--- src/rtl/fixed_point_mult_arbiter_if.sv ---
// Handshake bundle between the arbiter, its requesters and the shared multiplier.
// The master modport is the environment side; the slave modport is the arbiter side.
interface fixed_point_mult_arbiter_if #(
    parameter int n    = 32,
    parameter int NREQ = 4
);
    localparam int GW = (NREQ > 1) ? $clog2(NREQ) : 1;

    logic [NREQ-1:0]   req_val;
    logic [NREQ-1:0]   req_rdy;
    logic [NREQ*n-1:0] req_a;
    logic [NREQ*n-1:0] req_b;
    logic [NREQ-1:0]   resp_val;
    logic [NREQ-1:0]   resp_rdy;
    logic [n-1:0]      resp_c;
    logic              mul_recv_val;
    logic              mul_recv_rdy;
    logic [n-1:0]      mul_a;
    logic [n-1:0]      mul_b;
    logic              mul_send_val;
    logic              mul_send_rdy;
    logic [n-1:0]      mul_c;
    logic [GW-1:0]     grant_id;
    logic              busy;

    modport master (
        output req_val, req_a, req_b, resp_rdy, mul_recv_rdy, mul_send_val, mul_c,
        input  req_rdy, resp_val, resp_c, mul_recv_val, mul_a, mul_b, mul_send_rdy,
               grant_id, busy
    );

    modport slave (
        input  req_val, req_a, req_b, resp_rdy, mul_recv_rdy, mul_send_val, mul_c,
        output req_rdy, resp_val, resp_c, mul_recv_val, mul_a, mul_b, mul_send_rdy,
               grant_id, busy
    );
endinterface

--- src/rtl/fixed_point_mult_arbiter.sv ---
// Round-robin arbiter sharing one fixed-point multiplier among NREQ requesters,
// one transaction in flight; adds one cycle before issue and one after the result.
module fixed_point_mult_arbiter #(
    parameter int n    = 32,
    parameter int d    = 16,
    parameter int NREQ = 4
) (
    input  logic                       clk,
    input  logic                       reset_n,
    fixed_point_mult_arbiter_if.slave  bus
);
    localparam int GW = (NREQ > 1) ? $clog2(NREQ) : 1;

    if (d < 0 || d > n || NREQ < 1 || NREQ > 8) begin : g_bad_params
        $error("fixed_point_mult_arbiter: parameter out of range");
    end

    typedef enum logic [1:0] {IDLE, ISSUE, WAIT, RESP} state_t;

    state_t        state_q;
    logic [GW-1:0] rr_ptr_q;
    logic [GW-1:0] gid_q;
    logic [n-1:0]  a_q;
    logic [n-1:0]  b_q;
    logic [n-1:0]  c_q;

    logic            win_vld;
    logic [GW-1:0]   win_id;
    logic [GW-1:0]   nxt_ptr;
    logic [n-1:0]    win_a;
    logic [n-1:0]    win_b;
    logic [NREQ-1:0] win_oh;
    logic [NREQ-1:0] owner_oh;

    // Descending search so the candidate closest to rr_ptr is assigned last and wins.
    always_comb begin
        win_vld = 1'b0;
        win_id  = '0;
        for (int k = NREQ - 1; k >= 0; k--) begin
            for (int i = 0; i < NREQ; i++) begin
                if (bus.req_val[i] && ((int'(rr_ptr_q) + k) % NREQ) == i) begin
                    win_vld = 1'b1;
                    win_id  = GW'(i);
                end
            end
        end
    end

    always_comb begin
        win_a = '0;
        win_b = '0;
        for (int i = 0; i < NREQ; i++) begin
            if (win_id == GW'(i)) begin
                win_a = bus.req_a[i*n +: n];
                win_b = bus.req_b[i*n +: n];
            end
        end
    end

    assign nxt_ptr  = (int'(win_id) == NREQ - 1) ? '0 : win_id + 1'b1;
    assign win_oh   = NREQ'(1) << win_id;
    assign owner_oh = NREQ'(1) << gid_q;

    always_ff @(posedge clk) begin
        if (!reset_n) begin
            state_q  <= IDLE;
            rr_ptr_q <= '0;
            gid_q    <= '0;
            a_q      <= '0;
            b_q      <= '0;
            c_q      <= '0;
        end else begin
            case (state_q)
                IDLE: begin
                    if (win_vld) begin
                        a_q      <= win_a;
                        b_q      <= win_b;
                        gid_q    <= win_id;
                        rr_ptr_q <= nxt_ptr;
                        state_q  <= ISSUE;
                    end
                end
                ISSUE: begin
                    if (bus.mul_recv_rdy) state_q <= WAIT;
                end
                WAIT: begin
                    if (bus.mul_send_val) begin
                        c_q     <= bus.mul_c;
                        state_q <= RESP;
                    end
                end
                RESP: begin
                    if (|(bus.resp_rdy & owner_oh)) state_q <= IDLE;
                end
                default: state_q <= IDLE;
            endcase
        end
    end

    // req_rdy is the only output fed combinationally from inputs, so it alone needs the reset gate.
    assign bus.req_rdy      = (reset_n && state_q == IDLE && win_vld) ? win_oh : '0;
    assign bus.resp_val     = (state_q == RESP) ? owner_oh : '0;
    assign bus.resp_c       = c_q;
    assign bus.mul_recv_val = (state_q == ISSUE);
    assign bus.mul_send_rdy = (state_q == WAIT);
    assign bus.mul_a        = a_q;
    assign bus.mul_b        = b_q;
    assign bus.grant_id     = gid_q;
    assign bus.busy         = (state_q != IDLE);
endmodule

--- src/flat_wrapper.sv ---
// flat-port wrapper written by rule: the top's interface ports become plain ports
module fixed_point_mult_arbiter_flat 
#(
    parameter int n    = 32,
    parameter int d    = 16,
    parameter int NREQ = 4
)
  (clk, reset_n, bus_req_val, bus_req_a, bus_req_b, bus_resp_rdy, bus_mul_recv_rdy, bus_mul_send_val, bus_mul_c, bus_req_rdy, bus_resp_val, bus_resp_c, bus_mul_recv_val, bus_mul_a, bus_mul_b, bus_mul_send_rdy, bus_grant_id, bus_busy);
  fixed_point_mult_arbiter_if #(.n(n), .NREQ(NREQ)) bus_i ();
  input  logic clk;
  input  logic reset_n;
  input wire logic [$bits(bus_i.req_val)-1:0] bus_req_val;
  input wire logic [$bits(bus_i.req_a)-1:0] bus_req_a;
  input wire logic [$bits(bus_i.req_b)-1:0] bus_req_b;
  input wire logic [$bits(bus_i.resp_rdy)-1:0] bus_resp_rdy;
  input wire logic [$bits(bus_i.mul_recv_rdy)-1:0] bus_mul_recv_rdy;
  input wire logic [$bits(bus_i.mul_send_val)-1:0] bus_mul_send_val;
  input wire logic [$bits(bus_i.mul_c)-1:0] bus_mul_c;
  output wire logic [$bits(bus_i.req_rdy)-1:0] bus_req_rdy;
  output wire logic [$bits(bus_i.resp_val)-1:0] bus_resp_val;
  output wire logic [$bits(bus_i.resp_c)-1:0] bus_resp_c;
  output wire logic [$bits(bus_i.mul_recv_val)-1:0] bus_mul_recv_val;
  output wire logic [$bits(bus_i.mul_a)-1:0] bus_mul_a;
  output wire logic [$bits(bus_i.mul_b)-1:0] bus_mul_b;
  output wire logic [$bits(bus_i.mul_send_rdy)-1:0] bus_mul_send_rdy;
  output wire logic [$bits(bus_i.grant_id)-1:0] bus_grant_id;
  output wire logic [$bits(bus_i.busy)-1:0] bus_busy;
  assign bus_i.req_val = bus_req_val;
  assign bus_i.req_a = bus_req_a;
  assign bus_i.req_b = bus_req_b;
  assign bus_i.resp_rdy = bus_resp_rdy;
  assign bus_i.mul_recv_rdy = bus_mul_recv_rdy;
  assign bus_i.mul_send_val = bus_mul_send_val;
  assign bus_i.mul_c = bus_mul_c;
  assign bus_req_rdy = bus_i.req_rdy;
  assign bus_resp_val = bus_i.resp_val;
  assign bus_resp_c = bus_i.resp_c;
  assign bus_mul_recv_val = bus_i.mul_recv_val;
  assign bus_mul_a = bus_i.mul_a;
  assign bus_mul_b = bus_i.mul_b;
  assign bus_mul_send_rdy = bus_i.mul_send_rdy;
  assign bus_grant_id = bus_i.grant_id;
  assign bus_busy = bus_i.busy;
  fixed_point_mult_arbiter #(.n(n), .d(d), .NREQ(NREQ)) u_core (.clk(clk), .reset_n(reset_n), .bus(bus_i));
endmodule
--- config.mk ---
export PLATFORM = ihp-sg13g2
export DESIGN_NAME = fixed_point_mult_arbiter_flat
export DESIGN_NICKNAME = d
export VERILOG_FILES = /design/src/rtl/fixed_point_mult_arbiter_if.sv /design/src/rtl/fixed_point_mult_arbiter.sv /design/src/flat_wrapper.sv
export SDC_FILE = /design/constraint.sdc
export NUM_CORES = 1
export LEC_CHECK = 0
export BUFFER_PORTS_ARGS = -buffer_cell sg13g2_buf_2
export CAP_MARGIN = 30
export CELL_PAD_IN_SITES_DETAIL_PLACEMENT = 1
export CELL_PAD_IN_SITES_GLOBAL_PLACEMENT = 1
export CORE_ASPECT_RATIO = 0.9
export CORE_MARGIN = 20
export CORE_UTILIZATION = 38
export DETAILED_ROUTE_END_ITERATION = 6
export GPL_ROUTABILITY_DRIVEN = 1
export PLACE_DENSITY_LB_ADDON = 0.08
export SYNTH_ARGS = -nofsm -noshare
export SYNTH_HDL_FRONTEND = slang
export SYNTH_SLANG_ARGS = --single-unit
--- constraint.sdc ---
create_clock -name clk -period 3.4 [get_ports clk]
set_input_delay 0.34 -clock clk [delete_from_list [all_inputs] [get_ports clk]]
set_output_delay 0.34 -clock clk [all_outputs]
set_load 0.05 [all_outputs]
# Word level (Yosys, flattened, before mapping)
# Index checks and enable logic that the tools add are counted.
[totals] regBits=102 inputBits=300 out_inout_bits=109
[classes] add_sub_neg=4 n_eq_ne=23 shift=2 muxes=47 bitwise=4 n_reduce_logical=32
[op_table] cell="two-way mux 32 bit" n=8
[op_table] cell="zero test 32 bit" n=4
[op_table] cell="two-way mux 2 bit" n=19
[op_table] cell="== test 3 bit (second input constant)" n=6
[op_table] cell="logical AND 1 bit" n=18
[op_table] cell="two-way mux 1 bit" n=17
[op_table] cell="== test 2 bit (second input constant)" n=6
[op_table] cell="== test 3 x 2 -> 1 bit (second input constant)" n=3
[op_table] cell="== test 2 x 1 -> 1 bit (second input constant)" n=4
[op_table] cell="two-way mux 4 bit" n=2
[op_table] cell="case mux 2 bit (4 select lines)" n=1
[op_table] cell="<< shifter 1 x 2 -> 4 bit (first input constant)" n=2
[op_table] cell="OR reduction 2 bit" n=3
[op_table] cell="adder 2 x 1 -> 2 bit (second input constant)" n=2
[op_table] cell="adder 2 bit (second input constant)" n=2
[op_table] cell="bitwise AND 4 bit" n=1
[op_table] cell="zero test 2 bit" n=2
[op_table] cell="inequality test 2 x 1 -> 1 bit (second input constant)" n=2
[op_table] cell="inequality test 2 bit (second input constant)" n=2
[op_table] cell="AND reduction 2 bit" n=2
[op_table] cell="AND reduction 4 bit" n=1
[op_table] cell="OR reduction 4 bit" n=1
[op_table] cell="bitwise AND 1 bit (first input constant)" n=3
[op_table] cell="nonzero test 2 bit" n=1

# Depth between registers and ports, before layout
# Gate-level depths: netlist of run 1.
[logic_depth] word_depth=25 depth_mapped=9

# Worst setup path before layout of run 1
# No wires, ideal clock.
[synth_path] path_kind="input to output" start="in bus_req_val[0]" end="out bus_req_rdy[3]" arrival_ns=1.211 setup_slack_ns=1.849 cell_stages=6 path_buffers=2 path_cell_list="buf_8 > nand2b_1 > a21oi_1 > buf_1 > nor3_1 > nor2b_1"
[synth_via] elab_chain_cells=19 word_cells_on_any_way=35 cone_classes="1 x shift; 29 x mux; 5 x reduce/logical"
[synth_lines] item="start: declaration" line_no="flat_wrapper.sv:12" rtl="input wire logic [$bits(bus_i.req_val)-1:0] bus_req_val;"
[synth_lines] item="logical AND 1 bit" line_no="fixed_point_mult_arbiter.sv:41" rtl="if (bus.req_val[i] && ((int'(rr_ptr_q) + k) % NREQ) == i) begin"
[synth_lines] item="two-way mux 1 bit (16 in series)" line_no="fixed_point_mult_arbiter.sv:41"
[synth_lines] item="logical AND 1 bit" line_no="fixed_point_mult_arbiter.sv:101" rtl="assign bus.req_rdy = (reset_n && state_q == IDLE && win_vld) ? win_oh : '0;"
[synth_lines] item="two-way mux 4 bit (*)" line_no="fixed_point_mult_arbiter.sv:101"
[synth_lines] item="end: declaration" line_no="flat_wrapper.sv:19" rtl="output wire logic [$bits(bus_i.req_rdy)-1:0] bus_req_rdy;"
# Every way passes the cells marked *; elsewhere a longest branch is shown, timed or not.

# Final worst setup path of run 1
[layout_path] start="reg u_core.rr_ptr_q[1]" end="out bus_req_rdy[1]"
[layout_via] elab_chain_cells=23 word_cells_on_any_way=75 cone_classes="3 x add/sub; 12 x eq/ne; 1 x shift; 32 x mux; 3 x bitwise; 24 x reduce/logical"
[layout_lines] item="start: declaration" line_no="fixed_point_mult_arbiter.sv:21" rtl="logic [GW-1:0] rr_ptr_q;"
[layout_lines] item="start signal: assignment" line_no="fixed_point_mult_arbiter.sv:79" rtl="rr_ptr_q <= nxt_ptr;"
[layout_lines] item="adder 2 bit" line_no="fixed_point_mult_arbiter.sv:41"
[layout_lines] item="OR reduction 2 bit (no line)"
[layout_lines] item="bitwise AND 1 bit (no line)"
[layout_lines] item="zero test 32 bit" line_no="fixed_point_mult_arbiter.sv:41"
[layout_lines] item="logical AND 1 bit" line_no="fixed_point_mult_arbiter.sv:41"
[layout_lines] item="two-way mux 1 bit (16 in series)" line_no="fixed_point_mult_arbiter.sv:41"
[layout_lines] item="logical AND 1 bit" line_no="fixed_point_mult_arbiter.sv:101"
[layout_lines] item="two-way mux 4 bit (*)" line_no="fixed_point_mult_arbiter.sv:101"
# Marked as above.

==> results of run 1 <==
==> cells by family after synthesis <==
kind of cell | count (synthesis) | share of synthesized area (%)
AO/OA/AOI/OAI | 385 | 30.0
buffers and inverters | 198 | 13.4
flip-flops | 102 | 38.2
multiplexers | 2 | 0.583
other | 1 | 0.0555
AND/OR/NAND/NOR | 239 | 17.8
==> per-layer routing <==
layer | global-route usage, % | up-vias | wire [um]
Metal1 | - | 4332 | -
Metal2 | 29.7 | 3878 | 24800
Metal3 | 19.2 | 137 | 21300
Metal4 | 0.140 | 5 | 989
Metal5 | 0 | - | 30
==> worst paths after layout <==
path,from,to,slack [ns],depth (start not counted)
max,u_core.rr_ptr_q[1]$_SDFFE_PN0P_,bus_req_rdy[1],1.28,6
min,bus_mul_c[31],u_core.bus.resp_c[31]$_SDFFE_PN0P_,0.21,3
max reg2reg,u_core.rr_ptr_q[1]$_SDFFE_PN0P_,u_core.bus.mul_b[25]$_SDFFE_PN0P_,1.51,8
min reg2reg,u_core.bus.resp_c[21]$_SDFFE_PN0P_,u_core.bus.resp_c[21]$_SDFFE_PN0P_,0.30,2
==> sequential cells by signal, indices dropped and copies added (netlist names) <==
| name | cells |
|---|---|
| u_core.bus.mul_a | 32 |
| u_core.bus.grant_id | 2 |
| u_core.rr_ptr_q | 2 |
| u_core.state_q | 2 |
| u_core.bus.resp_c | 32 |
| u_core.bus.mul_b | 32 |
==> area by class of cell <==
class / instances / share of cell area, %
inverters: 94 / 2.84
clock buffers: 17 / 4.16
tie cells: 102 / 4.11
repair buffers: 538 / 25.8
multi-input cells: 626 / 35.1
flip-flops and latches: 102 / 27.7
clock inverters: 10 / 0.302
==> cells in the final DEF (no fill, tap or decap), types with 46 or more instances in the layout <==
master / count
a221oi_1: 46
nand2_1: 47
dfrbpq_1: 102
tiehi: 102
a21oi_1: 137
inv_1: 104
o21ai_1: 168
and3_1: 65
buf_1: 129
buf_2: 408
==> report_power, final <==
group          internal [mW]  total, mW  switching, mW
clock network          0.714       1.10          0.387
registers               1.81       1.86         0.0519
logic                  0.380       1.12          0.744
==> through the flow <==
step                power [mW]  util [%]
floorplan                 2.63         -
global placement          2.97      52.0
detailed placement        2.99      52.0
CTS                       4.10      54.4
global route              4.26      54.4
finish                    4.08      54.4
==> worst max-delay path, stage by stage, from the launching register on <==
cell and delay (ns):
dfrbpq_1 0.19, buf_1 0.15, buf_1 0.17, a21o_1 0.13, a221oi_1 0.43, and3_1 0.24
buf_2 0.16
==> results.py, run 1 <==
metrics = {
    "sta": {
        "max_freq_mhz": 473,
        "report.final.slew_viol_count": 0,
        "hold_viol": 0,
        "max-slew-margin-rel_pct": 80.3,
        "min_period_ns": 2.12,
        "finalCritPeriodShare_pct": 62.2,
        "worst_pin_slew_ns": 0.495,
        "setup_viol": 0,
        "rsz0062_at_grt": "no",
        "hold_ws_ns": 0.209,
        "setup_ws_ns": 1.28,
        "fin_skew_ns": 0.0133,
        "setup_tns_ns": 0,
        "drv_fanout": 1,
    },
    "floorplanning": {
        "rows": 45,
        "die_w_um": 235,
        "start_util_pct": 39.4,
        "num_io_pins": 409,
        "taps": 0,
        "core_sq_um": 33100,
        "dieArea_sq_um": 50900,
        "die_height_um": 216,
    },
    "final_layout": {
        "n_antenna_cell": 0,
        "fillers": 2462,
        "drive_gt1_share_pct": 30.7,
        "fin_nets": 1781,
        "area_growth_pct": 37.9,
        "multi_input_area_sq_um": 6320,
        "fin_area_sq_um": 18000,
        "register_area_sq_um": 5000,
        "fin_cells": 1489,
    },
    "clocking": {
        "cts_sinks": 102,
        "ctsHoldBuffers": 0,
        "cts.clk_slew.worst_paths_ns": 0.03,
        "postCtsSetupRepairBufs": 0,
        "cts_root_buffer": "buf_8",
        "numCtsBuffers": 17,
        "tritoncts": "built",
        "cts_resized": 0,
        "clock_path_buffers": 2,
        "htree_levels": 4,
        "clk_latency_ns": 0.31,
    },
    "logic_synthesis": {
        "synth_most_common_cell": "o21ai_1",
        "synth_top_cell_by_area": "dfrbpq_1",
        "synth_area_per_cell_sq_um": 14.1,
        "synth_ff_type": "dfrbpq_1",
        "netlist_area_sq_um": 13100,
        "netlist.area_leader.share_pct": 38.2,
        "synthTopCellsByArea": "dfrbpq_1 38%, o21ai_1 12%, a21oi_1 9.5%",
        "synthDistinctLibCells": 27,
        "yosysWarningCount": 1,
        "ys_ff_latch": 102,
        "yosys-top-cells-count": "168 x o21ai_1, 137 x a21oi_1, 102 x dfrbpq_1",
        "synthCells": 927,
        "ys_seq_area_share_pct": 38.2,
    },
    "worst_setup_path": {
        "worstPathArrival_ns": 1.78,
        "cp-start-kind": "flip-flop",
        "crit_path_end_kind": "output port",
        "crit_fanout": 8,
        "path_class": "reg2out",
        "cp.required_ns": 3.06,
    },
    "routing": {
        "totalWireLength_um": 47200,
        "viasPerCell": 5.61,
        "avgRoutedWirePerCell_um": 31.7,
        "drc": 0,
        "drtPass1Iterations": 5,
        "vias": 8352,
        "initialDrtViolationCount": 470,
        "drtAntennaViolNets": 0,
    },
    "grt": {
        "grt_pass1_vias": 8934,
        "grt_max_degree": 17,
        "gr-usage-all-layers_pct": 12.0,
        "gr-total-overflow": 0,
        "antenna_found_initial": 0,
        "grt_pass1_wl_um": 67000,
    },
    "place": {
        "dp_cells": 1462,
        "placed_cell_area_sq_um": 17200,
        "place_ws_ns": 1.31,
        "dp_hpwl_um": 39900,
        "gp_congestion": 0.638,
        "io_buffers": 408,
    },
    "power": {
        "p_per_area_nw_per_um2": 227,
        "vdd_drop_max_mv": 2.92,
        "p_leak_nw": 900,
    },
    "min_path": {
        "hp-class": "in2reg",
    },
    "outcome": {
        "run_status": "complete, but fails checks",
        "violations": "max-fanout violations",
    },
    "run": {
        "maxCapViolations": 0,
    },
}
No activity file was read; power rests on OpenSTA's default activity.
==> inputs of run 2 (changes only) <==
--- a/config.mk
+++ b/config.mk
@@ -11,7 +11,7 @@
 export CELL_PAD_IN_SITES_GLOBAL_PLACEMENT = 1
 export CORE_ASPECT_RATIO = 0.9
 export CORE_MARGIN = 20
-export CORE_UTILIZATION = 38
+export CORE_UTILIZATION = 32
 export DETAILED_ROUTE_END_ITERATION = 6
 export GPL_ROUTABILITY_DRIVEN = 1
 export PLACE_DENSITY_LB_ADDON = 0.08
==> constraint.sdc (replaced) <==
create_clock -name clk -period 1.8 [get_ports clk]
set_input_delay 0.18 -clock clk [delete_from_list [all_inputs] [get_ports clk]]
set_output_delay 0.18 -clock clk [all_outputs]
set_load 0.05 [all_outputs]
==> run 2 against run 1 <==
  * The flow still finishes with violations (max-fanout violations)
  * Sequential cell count stayed put
  * Clock power rose by 90%
  * Sequential share of layout area is 0.47 points lower
  * Wire length increased by 0.49%
  * Worst hold slack got worse by 0.16 ns
  * Utilization shrank 8.8 points
  * Clock-buffer cell count unchanged
  * Critical path depth increased by 1
  * Critical endpoint is now bus_req_rdy[3]
==> results.py, run 2 (synthesis gave the netlist of run 1 again) <==
metrics = {
    "final_layout": {
        "fin_area_sq_um": 18300,
        "n_antenna_cell": 0,
        "multi_input_area_sq_um": 6330,
        "register_area_sq_um": 5000,
        "fin_cells": 1509,
        "fillers": 3003,
        "fin_nets": 1801,
        "drive_gt1_share_pct": 32.2,
        "layout_common_cells": "424 x buf_2, 168 x o21ai_1, 137 x a21oi_1",
        "area_growth_pct": 40.3,
        "layout_commonest_cell": "buf_2",
    },
    "sta": {
        "setup_viol": 0,
        "max-slew-margin-rel_pct": 85.1,
        "rsz0062_at_grt": "no",
        "hold_ws_ns": 0.0459,
        "hold_viol": 0,
        "fin_skew_ns": 0.0138,
        "max_freq_mhz": 608,
        "finalCritPeriodShare_pct": 91.3,
        "setup_tns_ns": 0,
        "worst_pin_slew_ns": 0.372,
        "drv_fanout": 1,
        "report.final.slew_viol_count": 0,
        "min_period_ns": 1.64,
    },
    "place": {
        "placed_cell_area_sq_um": 17500,
        "io_buffers": 408,
        "dp_hpwl_um": 40400,
        "dp_cells": 1479,
        "gp_congestion": 0.626,
    },
    "run": {
        "maxCapViolations": 0,
    },
    "floorplanning": {
        "start_util_pct": 32.5,
        "core_sq_um": 40200,
        "dieArea_sq_um": 58600,
        "taps": 0,
        "rows": 50,
        "num_io_pins": 409,
        "die_height_um": 232,
        "die_w_um": 253,
    },
    "power": {
        "p_leak_nw": 1330,
        "vdd_drop_max_mv": 7.60,
        "internal-power_mw": 5.53,
        "switchingPower_mw": 2.26,
        "combPwrFrac_pct": 28.1,
        "switching_share_pct": 29.0,
        "p_per_area_nw_per_um2": 425,
        "clkPwrFrac_pct": 26.8,
        "seqPwrFrac_pct": 45.1,
    },
    "worst_setup_path": {
        "cp-start-kind": "flip-flop",
        "r2r_cells": 9,
        "worstPathArrival_ns": 1.46,
        "timing.rr.start": "u_core.rr_ptr_q[1]$_SDFFE_PN0P_",
        "crit_fanout": 7,
        "crit_path_cell_trace": "buf_1, buf_1, nand2b_1, a21oi_1, nor3_2, nor2b_2, buf_4",
        "endpoint": "bus_req_rdy[3]",
        "cp.required_ns": 1.62,
        "crit_path_end_kind": "output port",
        "cpPeakStageDelay_ns": 0.24,
        "r2r_slack_ns": 0.28,
        "cp_slowest_cell": "dfrbpq_1",
        "path_depth": 7,
        "crit_start": "u_core.rr_ptr_q[1]$_SDFFE_PN0P_",
        "path_class": "reg2out",
        "critPathMostFrequentCell": "buf_1",
        "r2r_end": "u_core.bus.mul_b[28]$_SDFFE_PN0P_",
        "crit_buf_inv": 3,
        "critical-path-top-delay-family": "buffers and inverters",
    },
    "grt": {
        "grt_max_degree": 17,
        "busiest_layer": "Metal2",
        "grt_pass1_vias": 9080,
        "antenna_found_initial": 0,
        "grt_util_metal3_pct": 17.7,
        "gr-total-overflow": 0,
        "gr-usage-all-layers_pct": 10.5,
        "grt_pass1_wl_um": 68500,
        "grt_use_metal4_pct": 0,
        "metal2_usage_pct": 24.8,
    },
    "outcome": {
        "violations": "max-fanout violations",
        "run_status": "complete, but fails checks",
    },
    "routing": {
        "initialDrtViolationCount": 393,
        "drtPass1Iterations": 5,
        "totalWireLength_um": 47400,
        "drtAntennaViolNets": 0,
        "vias": 8224,
        "viasPerCell": 5.45,
        "avgRoutedWirePerCell_um": 31.4,
        "drc": 0,
    },
    "clocking": {
        "htree_levels": 4,
        "cts.clk_slew.worst_paths_ns": 0.03,
        "clk_latency_ns": 0.31,
        "cts_sinks": 102,
        "tritoncts": "built",
        "cts_root_buffer": "buf_8",
        "numCtsBuffers": 17,
        "clock_path_buffers": 2,
    },
    "min_path": {
        "hp-class": "in2reg",
        "hold_start": "bus_mul_c[21]",
    },
}
-- run 2: changes by cell type in the layout (fill, tap and decap cells not counted), sizes merged --
cell / change
buf: +19
dlygate4sd3: +1
-- run 2: metrics by stage --
step,utilization (%),worst slack (ns),power (mW)
after floorplan,-,0.506,4.96
after global placement,43.5,0.234,5.71
after detailed placement,43.5,0.216,5.73
after CTS,45.5,0.0392,7.86
after global routing,45.6,0.0280,8.16
final,45.6,0.157,7.79
-- run 2: repair_timing --
item / 4_1_cts / 5_1_grt
setup endpoints to repair: 1 / 2
pin swaps: 0 / 1
gates resized for setup: 2 / 1
hold buffers: 0 / 1
setup buffers: 0 / 2
hold endpoints to repair: 0 / 1
-- run 2: worst min-delay path by stage --
stage / end / slack (ns) / depth (start not counted)
4_1_cts: u_core.bus.resp_c[21]$_SDFFE_PN0P_ / 0.02 / 3
5_1_grt: u_core.bus.resp_c[21]$_SDFFE_PN0P_ / 0.002 / 3
3_3_place_gp: u_core.bus.resp_c[17]$_SDFFE_PN0P_ / 0.29 / 2
3_5_place_dp: u_core.bus.resp_c[19]$_SDFFE_PN0P_ / 0.29 / 2
2_1_floorplan: u_core.bus.resp_c[0]$_SDFFE_PN0P_ / 0.29 / 2
6_report: u_core.bus.resp_c[21]$_SDFFE_PN0P_ / 0.05 / 3
-- run 2: worst min-delay path: cells and delay by family --
| family | cells | cell delay, ns |
|---|---|---|
| compound gates | 1 | 0.05 |
| buf+inv | 1 | 0.06 |
| simple gates | 1 | 0.03 |
-- run 2: metal layers --
metal / vias up / wire, um
Metal1: 4379 / -
Metal2: 3753 / 24200
Metal3: 92 / 22500
Metal4: 0 / 720
Metal5: - / 0
-- run 2: power by group through the flow --
| stage | logic, mW | registers (mW) | clock network [mW] |
|---|---|---|---|
| 2_1_floorplan | 1.03 | 3.93 | 0 |
| 3_3_place_gp | 2.18 | 3.53 | 0 |
| 3_5_place_dp | 2.19 | 3.54 | 0 |
| 4_1_cts | 2.20 | 3.51 | 2.15 |
| 5_1_grt | 2.39 | 3.53 | 2.24 |
| 6_report | 2.19 | 3.51 | 2.09 |
-- run 2: cell type report --
type | instances | share of cell area (%)
multi-input combinational | 626 | 34.5
sequential | 102 | 27.3
timing repair buffer | 558 | 27.0
clock buffer | 17 | 4.09
tie | 102 | 4.04
inverter | 94 | 2.79
clock inverter | 10 | 0.297
==> inputs of run 3 (changes only) <==
==> constraint.sdc (replaced) <==
create_clock -name clk -period 1.45 [get_ports clk]
set_input_delay 0.145 -clock clk [delete_from_list [all_inputs] [get_ports clk]]
set_output_delay 0.145 -clock clk [all_outputs]
set_load 0.05 [all_outputs]
==> run 3 against run 2 <==
  * The run still ends with max-fanout violations unresolved
  * Sequential cell count is the same
  * Non-clock buffer count grew 52
  * Clock power grew 25%
  * Combinational power grew 32%
  * Sequential power grew 24%
  * Die area is the same
  * Worst setup slack lost 0.085 ns
  * Clock skew grew 0.0056 ns
  * Via count grew 2.2%
  * Clock-buffer cell count is the same
  * Final area grew 5.5%
  * Highest routed layer unchanged
==> results.py, run 3 (synthesis gave the netlist of run 1 again) <==
metrics = {
    "grt": {
        "busiest_layer": "Metal2",
        "grt_pass1_wl_um": 69900,
        "gr-total-overflow": 0,
        "gr-usage-all-layers_pct": 10.7,
        "grt_pass1_vias": 9197,
        "metal2_usage_pct": 25.1,
        "antenna_found_initial": 0,
        "grt_util_metal3_pct": 18.2,
        "grt_max_degree": 17,
        "grt_use_metal4_pct": 0,
    },
    "final_layout": {
        "drive_gt1_share_pct": 32.9,
        "n_antenna_cell": 0,
        "layout_common_cells": "425 x buf_2, 168 x o21ai_1, 137 x a21oi_1",
        "fin_nets": 1853,
        "fin_cells": 1561,
        "layout_commonest_cell": "buf_2",
        "area_growth_pct": 47.9,
        "fin_util_pct": 48.1,
    },
    "floorplanning": {
        "die_w_um": 253,
        "core_sq_um": 40200,
        "taps": 0,
        "rows": 50,
        "dieArea_sq_um": 58600,
        "num_io_pins": 409,
        "start_util_pct": 32.5,
        "die_height_um": 232,
    },
    "routing": {
        "wl_metal2_um": 25000,
        "drtAntennaViolNets": 0,
        "drtPass1Iterations": 4,
        "vias": 8403,
        "metal4_length_um": 642,
        "drc": 0,
        "initialDrtViolationCount": 320,
        "avgRoutedWirePerCell_um": 31.2,
        "route.metal3.wl_um": 23100,
        "totalWireLength_um": 48800,
        "viasPerCell": 5.38,
    },
    "outcome": {
        "violations": "max-fanout violations",
        "run_status": "complete, but fails checks",
    },
    "worst_setup_path": {
        "cp.required_ns": 1.31,
        "r2r_slack_ns": 0.09,
        "worstPathArrival_ns": 1.23,
        "r2r_end": "u_core.bus.mul_a[12]$_SDFFE_PN0P_",
        "crit_path_end_kind": "output port",
        "path_class": "reg2out",
        "r2r_cells": 8,
        "crit_fanout": 6,
        "cp-start-kind": "flip-flop",
        "timing.rr.start": "u_core.rr_ptr_q[1]$_SDFFE_PN0P_",
    },
    "min_path": {
        "hold_start": "bus_mul_c[31]",
        "hold_depth": 3,
        "hp-class": "in2reg",
        "min_to": "u_core.bus.resp_c[31]$_SDFFE_PN0P_",
    },
    "clocking": {
        "clk_latency_ns": 0.31,
        "cts.clk_slew.worst_paths_ns": 0.03,
        "tritoncts": "built",
        "numCtsBuffers": 17,
        "cts_root_buffer": "buf_8",
        "clock_path_buffers": 2,
        "htree_levels": 4,
        "cts_sinks": 102,
    },
    "place": {
        "io_buffers": 408,
        "dp_hpwl_um": 41200,
        "dp_cells": 1489,
        "gp_congestion": 0.632,
    },
    "power": {
        "p_leak_nw": 1280,
        "vdd_drop_max_mv": 8.41,
        "p_per_area_nw_per_um2": 510,
    },
    "sta": {
        "finalCritPeriodShare_pct": 95.1,
        "max-slew-margin-rel_pct": 89.7,
        "setup_tns_ns": 0,
        "worst_pin_slew_ns": 0.259,
        "report.final.slew_viol_count": 0,
        "setup_viol": 0,
        "max_freq_mhz": 725,
        "hold_ws_ns": 0.0233,
        "rsz0062_at_grt": "yes",
        "fin_skew_ns": 0.0194,
        "drv_fanout": 1,
        "hold_viol": 0,
        "min_period_ns": 1.38,
    },
    "run": {
        "maxCapViolations": 0,
    },
}
-- run 3: changes by cell type in the layout (fill, tap and decap cells not counted), moves of 2 or more --
cell and change:
buf_8 +11, dlygate4sd3_1 +39, buf_4 +9, nor2_2 +2, dfrbpq_2 +2, buf_1 -8, nor2_1 -2, dfrbpq_1 -2
-- run 3: per-stage QoR --
step,setup WS [ns],instance area [sq um],power [mW]
after floorplan,0.191,13800,6.16
after global routing,-0.0290,19300,10.3
final,0.0716,19300,9.87
after detailed placement,0.0414,17700,7.20
after global placement,0.0563,17700,7.16
after CTS,-0.00128,19000,9.91
-- run 3: worst max path at each step --
stage               cells past startpoint                             from                                end  slack (ns)
floorplan                               6  u_core.rr_ptr_q[1]$_SDFFE_PN0P_                     bus_req_rdy[3]        0.19
detailed placement                      8                   bus_req_val[2]  u_core.bus.mul_b[17]$_SDFFE_PN0P_        0.04
CTS                                     7  u_core.rr_ptr_q[1]$_SDFFE_PN0P_                     bus_req_rdy[2]      -0.001
global route                            7  u_core.rr_ptr_q[1]$_SDFFE_PN0P_                     bus_req_rdy[2]       -0.03
global placement                        8                   bus_req_val[2]  u_core.bus.mul_b[17]$_SDFFE_PN0P_        0.06
finish                                  5  u_core.rr_ptr_q[1]$_SDFFE_PN0P_                     bus_req_rdy[1]        0.07
-- run 3: final cells by class --
cell class                      count  area (sq um)
Clock inverter                     10          54.4
Clock buffer                       17           749
Multi-Input combinational cell    626          6350
Inverter                           94           512
Sequential cell                   102          5000
Timing Repair Buffer              610          5930
Fill cell                        2980         20900
Tie cell                          102           740
-- run 3: worst max-delay path, stage by stage, from the launching register on --
cell,delay (ns)
dfrbpq_2,0.21
a21o_1,0.11
a221oi_1,0.23
buf_8,0.14
and3_1,0.14
buf_8,0.10
-- run 3: power by group --
group | switching [mW] | internal [mW] | total [mW]
Sequential | 0.119 | 4.24 | 4.36
Clock | 0.938 | 1.68 | 2.61
Combinational | 1.79 | 1.11 | 2.90
Total | 2.84 | 7.02 | 9.87
-- run 3: what timing repair did --
action | in CTS | in global routing
gates cloned | 0 | 0
hold buffers | 23 | 17
pin swaps | 3 | 2
gates resized for setup | 9 | 10
endpoints found under the setup margin | 4 | 29
hold endpoints to repair | 23 | 17
setup buffers | 5 | 0
-- run 3: metal layers --
metal / vias to the layer above / part of all wire (%)
Metal4: 0 / 1.3
Metal5: - / 0
Metal1: 4489 / -
Metal3: 95 / 47
Metal2: 3819 / 51
